**src/rtl/muldiv_unit_ctrl.sv**
```systemverilog
// muldiv_unit_ctrl: iterative 32-step multiply/divide sequencer for execute.
// Optional divider datapath is compiled only when MULDIV_DIV_EN is defined.
module muldiv_unit_ctrl (
    input  logic        sys_clk,
    input  logic        rst_n,
    input  logic        req,
    input  logic [1:0]  op,
    input  logic [31:0] a,
    input  logic [31:0] b,
    input  logic        flush,
    output logic [63:0] result,
    output logic        done,
    output logic        busy,
    output logic        stall
);

    localparam int         ITER = 32;
    localparam logic [4:0] LAST = 5'(ITER - 1);

    typedef enum logic [1:0] {
        IDLE,
        CALC,
        FIX,
        DONE
    } state_e;

    state_e      state_q, state_d;
    logic [63:0] acc_q, acc_d;
    logic [31:0] opnd_q, opnd_d;
    logic [4:0]  cnt_q, cnt_d;
    logic        sgn_p_q, sgn_p_d;
    logic [63:0] res_q, res_d;

    logic        sgn_op;
    logic [31:0] a_mag;
    logic [31:0] b_mag;
    logic [32:0] mul_sum;
    logic [63:0] mul_nxt;
    logic [63:0] mul_fix;

`ifdef MULDIV_DIV_EN
    logic        is_div_q, is_div_d;
    logic        sgn_r_q, sgn_r_d;
    logic [33:0] trial;
    logic [63:0] div_nxt;
    logic [63:0] div_fix;
`endif

    assign sgn_op = ~op[0];
    assign a_mag  = (sgn_op && a[31]) ? -a : a;
    assign b_mag  = (sgn_op && b[31]) ? -b : b;

    // Multiplier LSB sits in acc[0]; add multiplicand into the high half, then shift.
    assign mul_sum = {1'b0, acc_q[63:32]} + {1'b0, (acc_q[0] ? opnd_q : 32'd0)};
    assign mul_nxt = {mul_sum, acc_q[31:1]};
    assign mul_fix = sgn_p_q ? -acc_q : acc_q;

`ifdef MULDIV_DIV_EN
    // acc holds {remainder, dividend/quotient}; shift left and trial-subtract.
    assign trial   = {1'b0, acc_q[63:31]} - {2'b00, opnd_q};
    assign div_nxt = trial[33] ? {acc_q[62:0], 1'b0}
                               : {trial[31:0], acc_q[30:0], 1'b1};
    assign div_fix = {(sgn_r_q ? -acc_q[63:32] : acc_q[63:32]),
                      (sgn_p_q ? -acc_q[31:0]  : acc_q[31:0])};
`endif

    // Next-state and datapath update for the sequencer.
    always_comb begin
        state_d = state_q;
        acc_d   = acc_q;
        opnd_d  = opnd_q;
        cnt_d   = cnt_q;
        sgn_p_d = sgn_p_q;
        res_d   = res_q;
`ifdef MULDIV_DIV_EN
        is_div_d = is_div_q;
        sgn_r_d  = sgn_r_q;
`endif
        unique case (state_q)
            IDLE: begin
                if (!flush && req) begin
                    cnt_d   = '0;
                    sgn_p_d = sgn_op & (a[31] ^ b[31]);
                    if (!op[1]) begin
                        opnd_d  = a_mag;
                        acc_d   = {32'd0, b_mag};
                        state_d = CALC;
`ifdef MULDIV_DIV_EN
                        is_div_d = 1'b0;
`endif
                    end else begin
`ifdef MULDIV_DIV_EN
                        is_div_d = 1'b1;
                        opnd_d   = b_mag;
                        sgn_r_d  = sgn_op & a[31];
                        if (b == 32'd0) begin
                            acc_d   = {a, 32'hFFFF_FFFF};
                            sgn_p_d = 1'b0;
                            sgn_r_d = 1'b0;
                            state_d = FIX;
                        end else begin
                            acc_d   = {32'd0, a_mag};
                            state_d = CALC;
                        end
`else
                        res_d   = '0;
                        state_d = DONE;
`endif
                    end
                end
            end
            CALC: begin
                if (flush || !req) begin
                    state_d = IDLE;
                end else begin
`ifdef MULDIV_DIV_EN
                    acc_d = is_div_q ? div_nxt : mul_nxt;
`else
                    acc_d = mul_nxt;
`endif
                    cnt_d = cnt_q + 5'd1;
                    if (cnt_q == LAST) begin
                        state_d = FIX;
                    end
                end
            end
            FIX: begin
                if (flush || !req) begin
                    state_d = IDLE;
                end else begin
`ifdef MULDIV_DIV_EN
                    res_d = is_div_q ? div_fix : mul_fix;
`else
                    res_d = mul_fix;
`endif
                    state_d = DONE;
                end
            end
            DONE: begin
                state_d = IDLE;
            end
            default: begin
                state_d = IDLE;
            end
        endcase
    end

    // State and datapath registers.
    always_ff @(posedge sys_clk or negedge rst_n) begin
        if (!rst_n) begin
            state_q <= IDLE;
            acc_q   <= '0;
            opnd_q  <= '0;
            cnt_q   <= '0;
            sgn_p_q <= 1'b0;
            res_q   <= '0;
`ifdef MULDIV_DIV_EN
            is_div_q <= 1'b0;
            sgn_r_q  <= 1'b0;
`endif
        end else begin
            state_q <= state_d;
            acc_q   <= acc_d;
            opnd_q  <= opnd_d;
            cnt_q   <= cnt_d;
            sgn_p_q <= sgn_p_d;
            res_q   <= res_d;
`ifdef MULDIV_DIV_EN
            is_div_q <= is_div_d;
            sgn_r_q  <= sgn_r_d;
`endif
        end
    end

    assign result = res_q;
    assign done   = (state_q == DONE);
    assign busy   = (state_q != IDLE);
    assign stall  = req && !done;

endmodule

```
**config.mk**
```make
export PLATFORM = asap7
export DESIGN_NAME = muldiv_unit_ctrl
export DESIGN_NICKNAME = d
export VERILOG_FILES = /design/src/rtl/muldiv_unit_ctrl.sv
export SDC_FILE = /design/constraint.sdc
export NUM_CORES = 1
export LEC_CHECK = 0
export ABC_AREA = 1
export ABC_CLOCK_PERIOD_IN_PS = 965
export BUFFER_PORTS_ARGS = -buffer_cell BUFx3_ASAP7_75t_R
export CAP_MARGIN = 20
export CORE_MARGIN = 3
export CORE_UTILIZATION = 50
export CORNER = WC
export DETAILED_ROUTE_END_ITERATION = 8
export GPL_TIMING_DRIVEN = 0
export PLACE_DENSITY = 0.68
export SLEW_MARGIN = 20
export SYNTH_ARGS = -nofsm -noshare
export SYNTH_HDL_FRONTEND = slang
export SYNTH_SLANG_ARGS = --single-unit
```
**constraint.sdc**
```tcl
# times in ps, capacitances in fF
create_clock -name sys_clk -period 965 [get_ports sys_clk]
set_input_delay 193 -clock sys_clk [delete_from_list [all_inputs] [get_ports sys_clk]]
set_output_delay 193 -clock sys_clk [all_outputs]
set_load 1 [all_outputs]
```
==> run_results.csv, run 1 <==
group,metric,value,unit
placed_design,place_inst,2366,
detailed_routing,drt-pass1-iter-count,4,
sta,period_share,0.702,
clock_tree,cts_tree,"done",
pwr,pwr-share-seq,0.286,
sta,max_slew_margin,0.489,
synth,synthTopCellsByCount,"INVx1, NOR2x1, NAND2x1",
clock_tree,post-cts-setup-buffer-count,0,
pwr,peakVddDrop,1.14,mV
synth,yosys_warnings,1,
global_route,grt_start_max_net_pins,68,
synth,synth-seq-cells,168,
clock_tree,clkSlewWorstSetupHoldPaths,26,ps
synth,synthesis.instances,1908,
die,dieArea,733,µm²
cells_and_area,fin_nets,2302,
sta,clock.fmax,1.48,GHz
pwr,clockPowerShare,0.181,
cells_and_area,antenna_cells,0,
pwr,switchingPower,350,µW
critical_path,critPathSlowestCell,"DFFASRHQNx1",
die,chipWidth,27.1,µm
sta,finalHoldViolCount,0,
critical_path,cp_common_cell,"OAI21x1",
placed_design,place_congestion,0.609,
synth,ys_top_cells_by_area,"DFFASRHQNx1, OAI21x1, NOR2x1",
synth,yosys.area.top_type,"DFFASRHQNx1",
synth,yosysSeqAreaShare,0.287,
critical_path,path_cells,"INVx3 -> BUFx2 -> AND3x1 -> BUFx2 -> FAx1 -> NOR3x1 -> NOR2x1 -> NOR2x1 -> OAI21x1 -> OAI21x1 -> AND2x2 -> OAI21x1",
pwr,power.combinational.fraction,0.533,
sta,rsz0062_at_grt,"false",
pwr,p_sw_frac,0.450,
clock_tree,cts_buffer_depth,2,
critical_path,path_delay_family,"simple AND/OR/NAND/NOR gates",
critical_path,critPathMaxFanout,10,
synth,syn-cell-area,222,µm²
sta,period_needed,678,ps
synth,synth.top_cell.area_share,0.287,
die,start_util,0.509,
synth,synth_ff_type,"DFFASRHQNx1",
global_route,grt_use_total,0.0933,
synth,synth_cell_types,40,
pwr,p_int,425,µW
status,outcome,"finished, final reports clean",
die,dieHeight,27.1,µm
placed_design,io_buffers,135,
synth,yosysMostFrequentCell,"INVx1",
detailed_routing,drt_iter0_markers,335,
clock_tree,htreeDepth,4,
sta,timing.setup.tns,0,ps
pwr,power_density,3080,nW/µm²
detailed_routing,drc,0,
die,core,437,µm²
critical_path,cp-start-kind,"flop",
cells_and_area,final_cells,2398,
global_route,grt_pass1_vias,15500,
clock_tree,clock_latency,134,ps
global_route,grt_first_pass_wirelength,8640,µm
cells_and_area,area_growth,13.7,%
sta,fin_skew,9.54,ps
die,io_pins,137,
detailed_routing,wl,5770,µm
synth,syn_area_per_cell,0.116,µm²
job,maxCapViolations,0,
die,rows,77,
clock_tree,clock-sinks,168,
critical_path,worstSetupPathType,"reg -> reg",
critical_path,path_buf_inv,3,
critical_path,worstSetupEndpointType,"flop",
clock_tree,cts_resized,0,
cells_and_area,layout-drive-gt1-share,0.238,
critical_path,arrival,775,ps
critical_path,crit_required,1062,ps
global_route,gr-total-overflow,0,
sta,slew_viol_final,0,
clock_tree,clockRootBuffer,"BUFx4",
synth,synthArstFlopShare,1.00,
clock_tree,cts_made_buffers,17,
detailed_routing,post_drt_wl_per_cell,2.40,µm
critical_path,max_stage_delay,122,ps
detailed_routing,avgViaCountPerCell,7.30,
sta,tightestPinTransition,163,ps
clock_tree,cts_hold_buf,0,
worst_hold_path,hp-class,"in -> async",
placed_design,dp_hpwl,4890,µm
pwr,power.leakage,2.72,µW
detailed_routing,ant_nets,0,
detailed_routing,vias,17500,
sta,finalSetupViolCount,0,
==> layer usage <==
metal / global-route usage / wire length [µm] / up-vias
M2: 0.228 / 2280 / 9506
M5: 0.0205 / 143 / 0
M3: 0.171 / 2540 / 1213
M1: - / - / 6678
M7: 0 / 0 / -
M6: 0 / 0 / 0
M4: 0.0365 / 799 / 103
==> flip-flops by register name, summed over array words and instances (netlist names) <==
name     cells
acc_q       64
result      64
opnd_q      32
cnt_q        5
state_q      2
sgn_p_q      1
==> cells by family (layout without fill, tap and decap cells) <==
| family | count (synthesis) | after routing | synth area share |
|---|---|---|---|
| simple gates | 709 | 709 | 0.300 |
| compound gates | 563 | 563 | 0.277 |
| buf+inv | 419 | 588 | 0.101 |
| flops | 168 | 168 | 0.287 |
| xor+xnor | 47 | 47 | 0.0339 |
| fa+ha+maj | 1 | 1 | 0.000919 |
| other cells | 1 | 168 | 0.000197 |
==> cell type report <==
cell class	count	area, µm²
repair buffers	137	12.8
well taps	154	4.49
multi-input cells	1320	136
tie cells	168	7.35
clock inverters	12	1.88
flip-flops and latches	168	63.7
clock buffers	20	3.92
inverters	310	13.7
fillers	2425	184
plain buffers	109	8.88
==> worst paths after layout <==
kind	start	end	slack (ps)	depth (start not counted)
min in group sys_clk	result[55]	result[55]	83	1
worst min-delay path	rst_n	result[14]	58	1
worst min register to register	result[55]	result[55]	83	1
worst max-delay path	acc_q[0]	acc_q[51]	287	12
worst max register to register	acc_q[0]	acc_q[51]	287	12
max in group asynchronous	rst_n	opnd_q[29]	688	3
==> per-stage QoR <==
stage | setup WS (ps) | util | total power (µW) | instance area, µm² | hold WS (ps)
finish | 287 | 0.578 | 778 | 253 | 58.5
global route | 274 | 0.578 | 807 | 253 | 45.7
CTS | 299 | 0.578 | 776 | 253 | 52.3
detailed placement | 285 | 0.565 | 636 | 247 | 83.6
global placement | 286 | 0.563 | 631 | 246 | 83.2
floorplan | 383 | - | 552 | 230 | 79.5
==> placed cells by master (no fill, tap or decap), types with 3 or more instances in the layout <==
cell type    instances
AND2x2              85
INVx5                4
XOR2x2              38
DFFASRHQNx1        168
BUFx3              140
NOR2x2               9
AO22x1              17
BUFx10              18
NOR2x1             201
AOI21x1             79
NAND2x1            198
INVx6                3
BUFx2               95
NOR3x1               9
INVx1              304
TIEHIx1            168
AND4x1              15
XNOR2x2              9
OR2x2                7
OA21x2              78
AO32x1              27
OAI22x1             36
BUFx12f              3
NAND2x2             17
AND3x1              79
NAND3x1             24
AO21x1             152
OAI21x1            168
INVx2                5
OR3x1               59
==> power by group through the flow <==
stage	clock network [µW]	logic, µW	registers, µW
2_1_floorplan	0	340	213
3_3_place_gp	0	408	223
3_5_place_dp	0	412	224
4_1_cts	142	413	221
5_1_grt	148	435	224
6_report	140	415	222
(Power assumes the default switching activity.)
==> inputs of run 2 (changes only) <==
- ABC_CLOCK_PERIOD_IN_PS: 965 -> 640
- clock period: 965 -> 640 ps (I/O delays scaled with it)
==> run 2 against run 1 <==
  * Hold slack got worse by 40 ps
  * Sequential share of layout area about the same
  * Critical path type unchanged
  * Highest routed layer unchanged
  * Non-clock buffer count rose by 4
  * Clock-buffer cell count did not move
  * Die area unchanged
  * Clock skew shrank 0.054 ps
  * Fmax grew 9.6%
  * Via count is 0.75% higher
  * Sequential cell count is the same
==> run_results.csv, run 2 (synthesis gave the netlist of run 1 again) <==
group,metric,value,unit
status,outcome,"finished, final reports clean",
clock_tree,htreeDepth,4,
critical_path,r2r_slack,22,ps
job,maxCapViolations,0,
cells_and_area,antenna_cells,0,
placed_design,place_congestion,0.609,
global_route,grt_start_max_net_pins,68,
die,dieArea,733,µm²
pwr,power.leakage,2.73,µW
sta,period_share,0.966,
critical_path,path_cells,"INVx3 -> BUFx2 -> AND3x1 -> BUFx2 -> FAx1 -> NOR3x1 -> NOR2x1 -> NOR2x1 -> OAI21x1 -> OAI21x1 -> AND2x2 -> OAI21x1",
cells_and_area,fin_nets,2306,
cells_and_area,final_cell_mix,"INVx1, NOR2x1, NAND2x1",
critical_path,r2r_cells,12,
detailed_routing,post_drt_wl_per_cell,2.41,µm
critical_path,worstSetupEndpointType,"flop",
critical_path,arrival,715,ps
sta,finalSetupViolCount,0,
cells_and_area,fillers,2427,
critical_path,path_delay_family,"simple AND/OR/NAND/NOR gates",
detailed_routing,drt-pass1-iter-count,4,
sta,tightestPinTransition,171,ps
cells_and_area,layout_commonest_cell,"INVx1",
sta,clock.fmax,1.62,GHz
sta,period_needed,618,ps
pwr,p_int,641,µW
cells_and_area,layout-drive-gt1-share,0.239,
clock_tree,clkSlewWorstSetupHoldPaths,26,ps
detailed_routing,avgViaCountPerCell,7.34,
sta,fin_hold_ws,18.7,ps
placed_design,dp_hpwl,4890,µm
pwr,power.combinational.fraction,0.534,
cells_and_area,multi_input_area,136,µm²
sta,rsz0062_at_grt,"false",
pwr,clockPowerShare,0.181,
cells_and_area,regArea,63.7,µm²
sta,max_slew_margin,0.464,
clock_tree,clockRootBuffer,"BUFx4",
die,chipWidth,27.1,µm
pwr,power_density,4630,nW/µm²
global_route,grt_first_pass_wirelength,8650,µm
critical_path,max_stage_delay,99,ps
global_route,gr-total-overflow,0,
detailed_routing,drt_iter0_markers,342,
critical_path,reg2reg_from,"acc_q[0]",
pwr,pwr-share-seq,0.285,
sta,finalHoldViolCount,0,
critical_path,r2r-end,"acc_q[51]",
clock_tree,clock_latency,134,ps
placed_design,io_buffers,135,
die,core,437,µm²
die,rows,77,
critical_path,path_buf_inv,3,
pwr,p_sw_frac,0.450,
global_route,grt_pass1_vias,15500,
critical_path,cp-start-kind,"flop",
pwr,peakVddDrop,1.72,mV
detailed_routing,vias,17600,
pwr,switchingPower,528,µW
critical_path,worstSetupPathType,"reg -> reg",
clock_tree,cts_buffer_depth,2,
cells_and_area,area_growth,13.8,%
die,io_pins,137,
critical_path,cp_common_cell,"OAI21x1",
clock_tree,cts_tree,"done",
critical_path,critPathMaxFanout,10,
critical_path,critPathSlowestCell,"DFFASRHQNx1",
global_route,grt_use_total,0.0933,
sta,slew_viol_final,0,
detailed_routing,drc,0,
placed_design,dp_slack,-21.5,ps
critical_path,crit_required,737,ps
clock_tree,cts_made_buffers,17,
worst_hold_path,hp-class,"in -> async",
sta,setup_ws,21.7,ps
detailed_routing,ant_nets,0,
die,dieHeight,27.1,µm
sta,fin_skew,9.49,ps
clock_tree,cts_resized,0,
detailed_routing,wl,5780,µm
clock_tree,clock-sinks,168,
die,start_util,0.509,
run 2: cell types whose count changed in the layout (fill, tap and decap cells not counted):
cell,change
BUFx2,+4
run 2: final cells by class:
type | count | area share
inverters | 310 | 0.0540
well taps | 154 | 0.0178
multi-input cells | 1320 | 0.538
tie cells | 168 | 0.0291
clock buffers | 20 | 0.0155
flip-flops and latches | 168 | 0.252
clock inverters | 12 | 0.00744
repair buffers | 141 | 0.0518
plain buffers | 109 | 0.0351
run 2: what timing repair did:
action | in CTS | in global routing
endpoints found under the setup margin | 9 | 8
setup buffers | 1 | 2
hold buffers | 1 | 0
pin swaps | 0 | 2
endpoints found under the hold margin | 48 | 0
run 2: power by group through the flow:
| stage | clock network [µW] | registers (µW) | logic, µW |
|---|---|---|---|
| 2_1_floorplan | 0 | 321 | 511 |
| 3_3_place_gp | 0 | 336 | 614 |
| 3_5_place_dp | 0 | 337 | 621 |
| 4_1_cts | 214 | 332 | 623 |
| 5_1_grt | 223 | 337 | 656 |
| 6_report | 212 | 335 | 626 |
run 2: how the worst max path moves through the flow:
stage	from	end	slack, ps	cells after the start
after floorplan	acc_q[0]	acc_q[47]	58	12
after global placement	acc_q[0]	acc_q[51]	-21	12
after detailed placement	acc_q[0]	acc_q[51]	-21	12
after CTS	acc_q[0]	acc_q[51]	12	12
after global routing	state_q[1]	result[54]	2	9
final	acc_q[0]	acc_q[51]	22	12
run 2: metal layers:
| metal | global-route usage | wire length (µm) |
|---|---|---|
| M6 | 0 | 0 |
| M2 | 0.228 | 2270 |
| M3 | 0.171 | 2550 |
| M7 | 0 | 0 |
| M4 | 0.0365 | 811 |
| M5 | 0.0205 | 145 |
run 2: stage by stage:
| step | setup TNS, ps | std cells | util | cell area [µm²] | total power (µW) |
|---|---|---|---|---|---|
| floorplan | 0 | 2075 | - | 230 | 832 |
| global placement | -115 | 2364 | 0.563 | 246 | 950 |
| detailed placement | -106 | 2366 | 0.565 | 247 | 958 |
| CTS | 0 | 2400 | 0.579 | 253 | 1170 |
| global route | 0 | 2402 | 0.579 | 253 | 1220 |
| finish | 0 | 2402 | 0.579 | 253 | 1170 |
run 2: worst register-to-register path, stage by stage (launching register included):
cell         delay (ps)
DFFASRHQNx1          99
INVx3                37
BUFx2                65
AND3x1               39
BUFx2                34
FAx1                 59
NOR3x1               49
NOR2x1               33
NOR2x1               31
OAI21x1              47
OAI21x1              33
AND2x2               38
OAI21x1              21
==> inputs of run 3 (changes only) <==
- CELL_PAD_IN_SITES_DETAIL_PLACEMENT: not set -> 2
- CELL_PAD_IN_SITES_GLOBAL_PLACEMENT: not set -> 2
- CORE_UTILIZATION: 50 -> 40
- PLACE_DENSITY: 0.68 -> 0.82
==> run 3 against run 2 <==
  * Sequential cell count unchanged
  * Sequential share of layout area down 0.34 points
  * Global-route usage up 0.097 points
  * Critical path type unchanged
  * Final cell count up 0.79%
  * Via count up 1.1%
==> run_results.csv, run 3 (synthesis gave the netlist of run 1 again) <==
group,metric,value,unit
status,outcome,"finished, final reports clean",
critical_path,cp-start-kind,"flop",
critical_path,crit_required,727,ps
detailed_routing,wl_m4,685,µm
die,chipWidth,29.6,µm
clock_tree,clock-sinks,168,
detailed_routing,drc,0,
placed_design,dp_hpwl,5770,µm
detailed_routing,drt_iter0_markers,266,
sta,max_slew_margin,0.534,
critical_path,cp_common_cell,"OAI21x1",
sta,clock.fmax,1.62,GHz
cells_and_area,fillers,3747,
detailed_routing,wl,6860,µm
critical_path,worstSetupEndpointType,"flop",
detailed_routing,wl_m3,3170,µm
global_route,grt_use_total,0.0943,
cells_and_area,final_cell_mix,"INVx1, NOR2x1, NAND2x1",
sta,finalSetupViolCount,0,
critical_path,reg2reg_from,"acc_q[0]",
global_route,grt_first_pass_wirelength,10200,µm
clock_tree,cts_buffer_depth,2,
sta,period_share,0.962,
clock_tree,cts_made_buffers,17,
cells_and_area,final_area,256,µm²
cells_and_area,fin_util,0.469,
pwr,peakVddDrop,1.97,mV
sta,slew_viol_final,0,
detailed_routing,post_drt_wl_per_cell,2.83,µm
clock_tree,clkSlewWorstSetupHoldPaths,21,ps
sta,rsz0062_at_grt,"false",
cells_and_area,area_growth,15.4,%
global_route,grt_start_max_net_pins,63,
clock_tree,cts_tree,"done",
cells_and_area,fin_nets,2307,
sta,fin_hold_ws,31.1,ps
die,io_pins,137,
clock_tree,clockRootBuffer,"BUFx8",
pwr,total_power,1260,µW
die,core,547,µm²
global_route,gr-total-overflow,0,
detailed_routing,ant_nets,0,
sta,period_needed,616,ps
sta,tightestPinTransition,149,ps
sta,finalHoldViolCount,0,
critical_path,critPathMaxFanout,10,
clock_tree,htreeDepth,4,
cells_and_area,layout-drive-gt1-share,0.240,
sta,fin_skew,11.8,ps
job,maxCapViolations,0,
detailed_routing,avgViaCountPerCell,7.36,
critical_path,crit_start,"acc_q[0]",
worst_hold_path,hp-class,"in -> async",
cells_and_area,antenna_cells,0,
cells_and_area,layout_commonest_cell,"INVx1",
detailed_routing,vias,17800,
critical_path,r2r_slack,24,ps
global_route,grt_pass1_vias,17100,
detailed_routing,drt-m2-wl,2870,µm
die,start_util,0.406,
pwr,power_density,4900,nW/µm²
placed_design,place_area,247,µm²
critical_path,max_stage_delay,106,ps
placed_design,io_buffers,135,
critical_path,arrival,703,ps
critical_path,critPathSlowestCell,"DFFASRHQNx1",
critical_path,path_cells,"BUFx2 -> BUFx6f -> BUFx4f -> OR3x1 -> NAND2x1 -> NOR3x1 -> NOR2x1 -> NOR2x1 -> OAI21x1 -> OAI21x1 -> AND2x2 -> OAI21x1",
die,dieArea,874,µm²
detailed_routing,drt-pass1-iter-count,4,
pwr,power.leakage,2.77,µW
critical_path,worstSetupPathType,"reg -> reg",
clock_tree,clock_latency,123,ps
die,dieHeight,29.6,µm
die,rows,86,
placed_design,place_congestion,0.590,
-- run 3: cell count changes in the layout (fill, tap and decap cells not counted), sizes merged --
cell     change
BUF          -1
INV          -2
CKINVDC      +4
-- run 3: final cells by class --
| cell class | instances | area (µm²) | area share |
|---|---|---|---|
| tap | 172 | 5.02 | 0.0196 |
| tie | 168 | 7.35 | 0.0287 |
| clock buffer | 18 | 5.51 | 0.0215 |
| inverter | 310 | 13.7 | 0.0533 |
| clock inverter | 14 | 2.99 | 0.0117 |
| multi-input combinational | 1320 | 136 | 0.531 |
| buffer | 109 | 8.89 | 0.0347 |
| sequential | 168 | 63.7 | 0.248 |
| timing repair buffer | 142 | 13.2 | 0.0514 |
-- run 3: power by group --
group          total [µW]  internal (µW)  leakage, µW  switching [µW]
clock network         278            158        0.147             120
registers             338            272        0.356            65.9
logic                 639            261         2.27             376
-- run 3: path summary, 6_finish.rpt --
path                                   end  depth (start not counted)
worst min-delay path            result[12]                          2
max in group asynchronous       opnd_q[21]                          3
worst max-delay path             acc_q[59]                         12
worst min register to register  result[37]                          1
worst max register to register   acc_q[59]                         12
min in group sys_clk            opnd_q[25]                          4
-- run 3: critical path, delay by kind of cell (launching register included) --
kind / cells / cell delay [ps]
simple gates: 6 / 242
flops: 1 / 106
compound gates: 3 / 97
buf+inv: 3 / 131
-- run 3: repair_timing --
action | CTS | global route
hold buffers | 0 | 1
setup buffers | 1 | 3
gates resized for setup | 1 | 2
pin swaps | 0 | 2
endpoints found under the setup margin | 13 | 11
hold endpoints to repair | 0 | 11
cloned | 0 | 0
-- run 3: metal layers --
layer | part of all wire | global-route usage
M2 | 0.42 | 0.223
M3 | 0.46 | 0.183
M4 | 0.10 | 0.0362
M5 | 0.020 | 0.0158
M6 | 0 | 0
M7 | 0 | 0
-- run 3: per-stage QoR --
stage / TNS [ps] / std cells / setup WS [ps]
floorplan: 0 / 2075 / 57.8
global placement: -99.2 / 2382 / -19.9
detailed placement: -184 / 2384 / -30.9
CTS: 0 / 2417 / 0.539
global route: 0 / 2421 / 4.75
finish: 0 / 2421 / 24.2
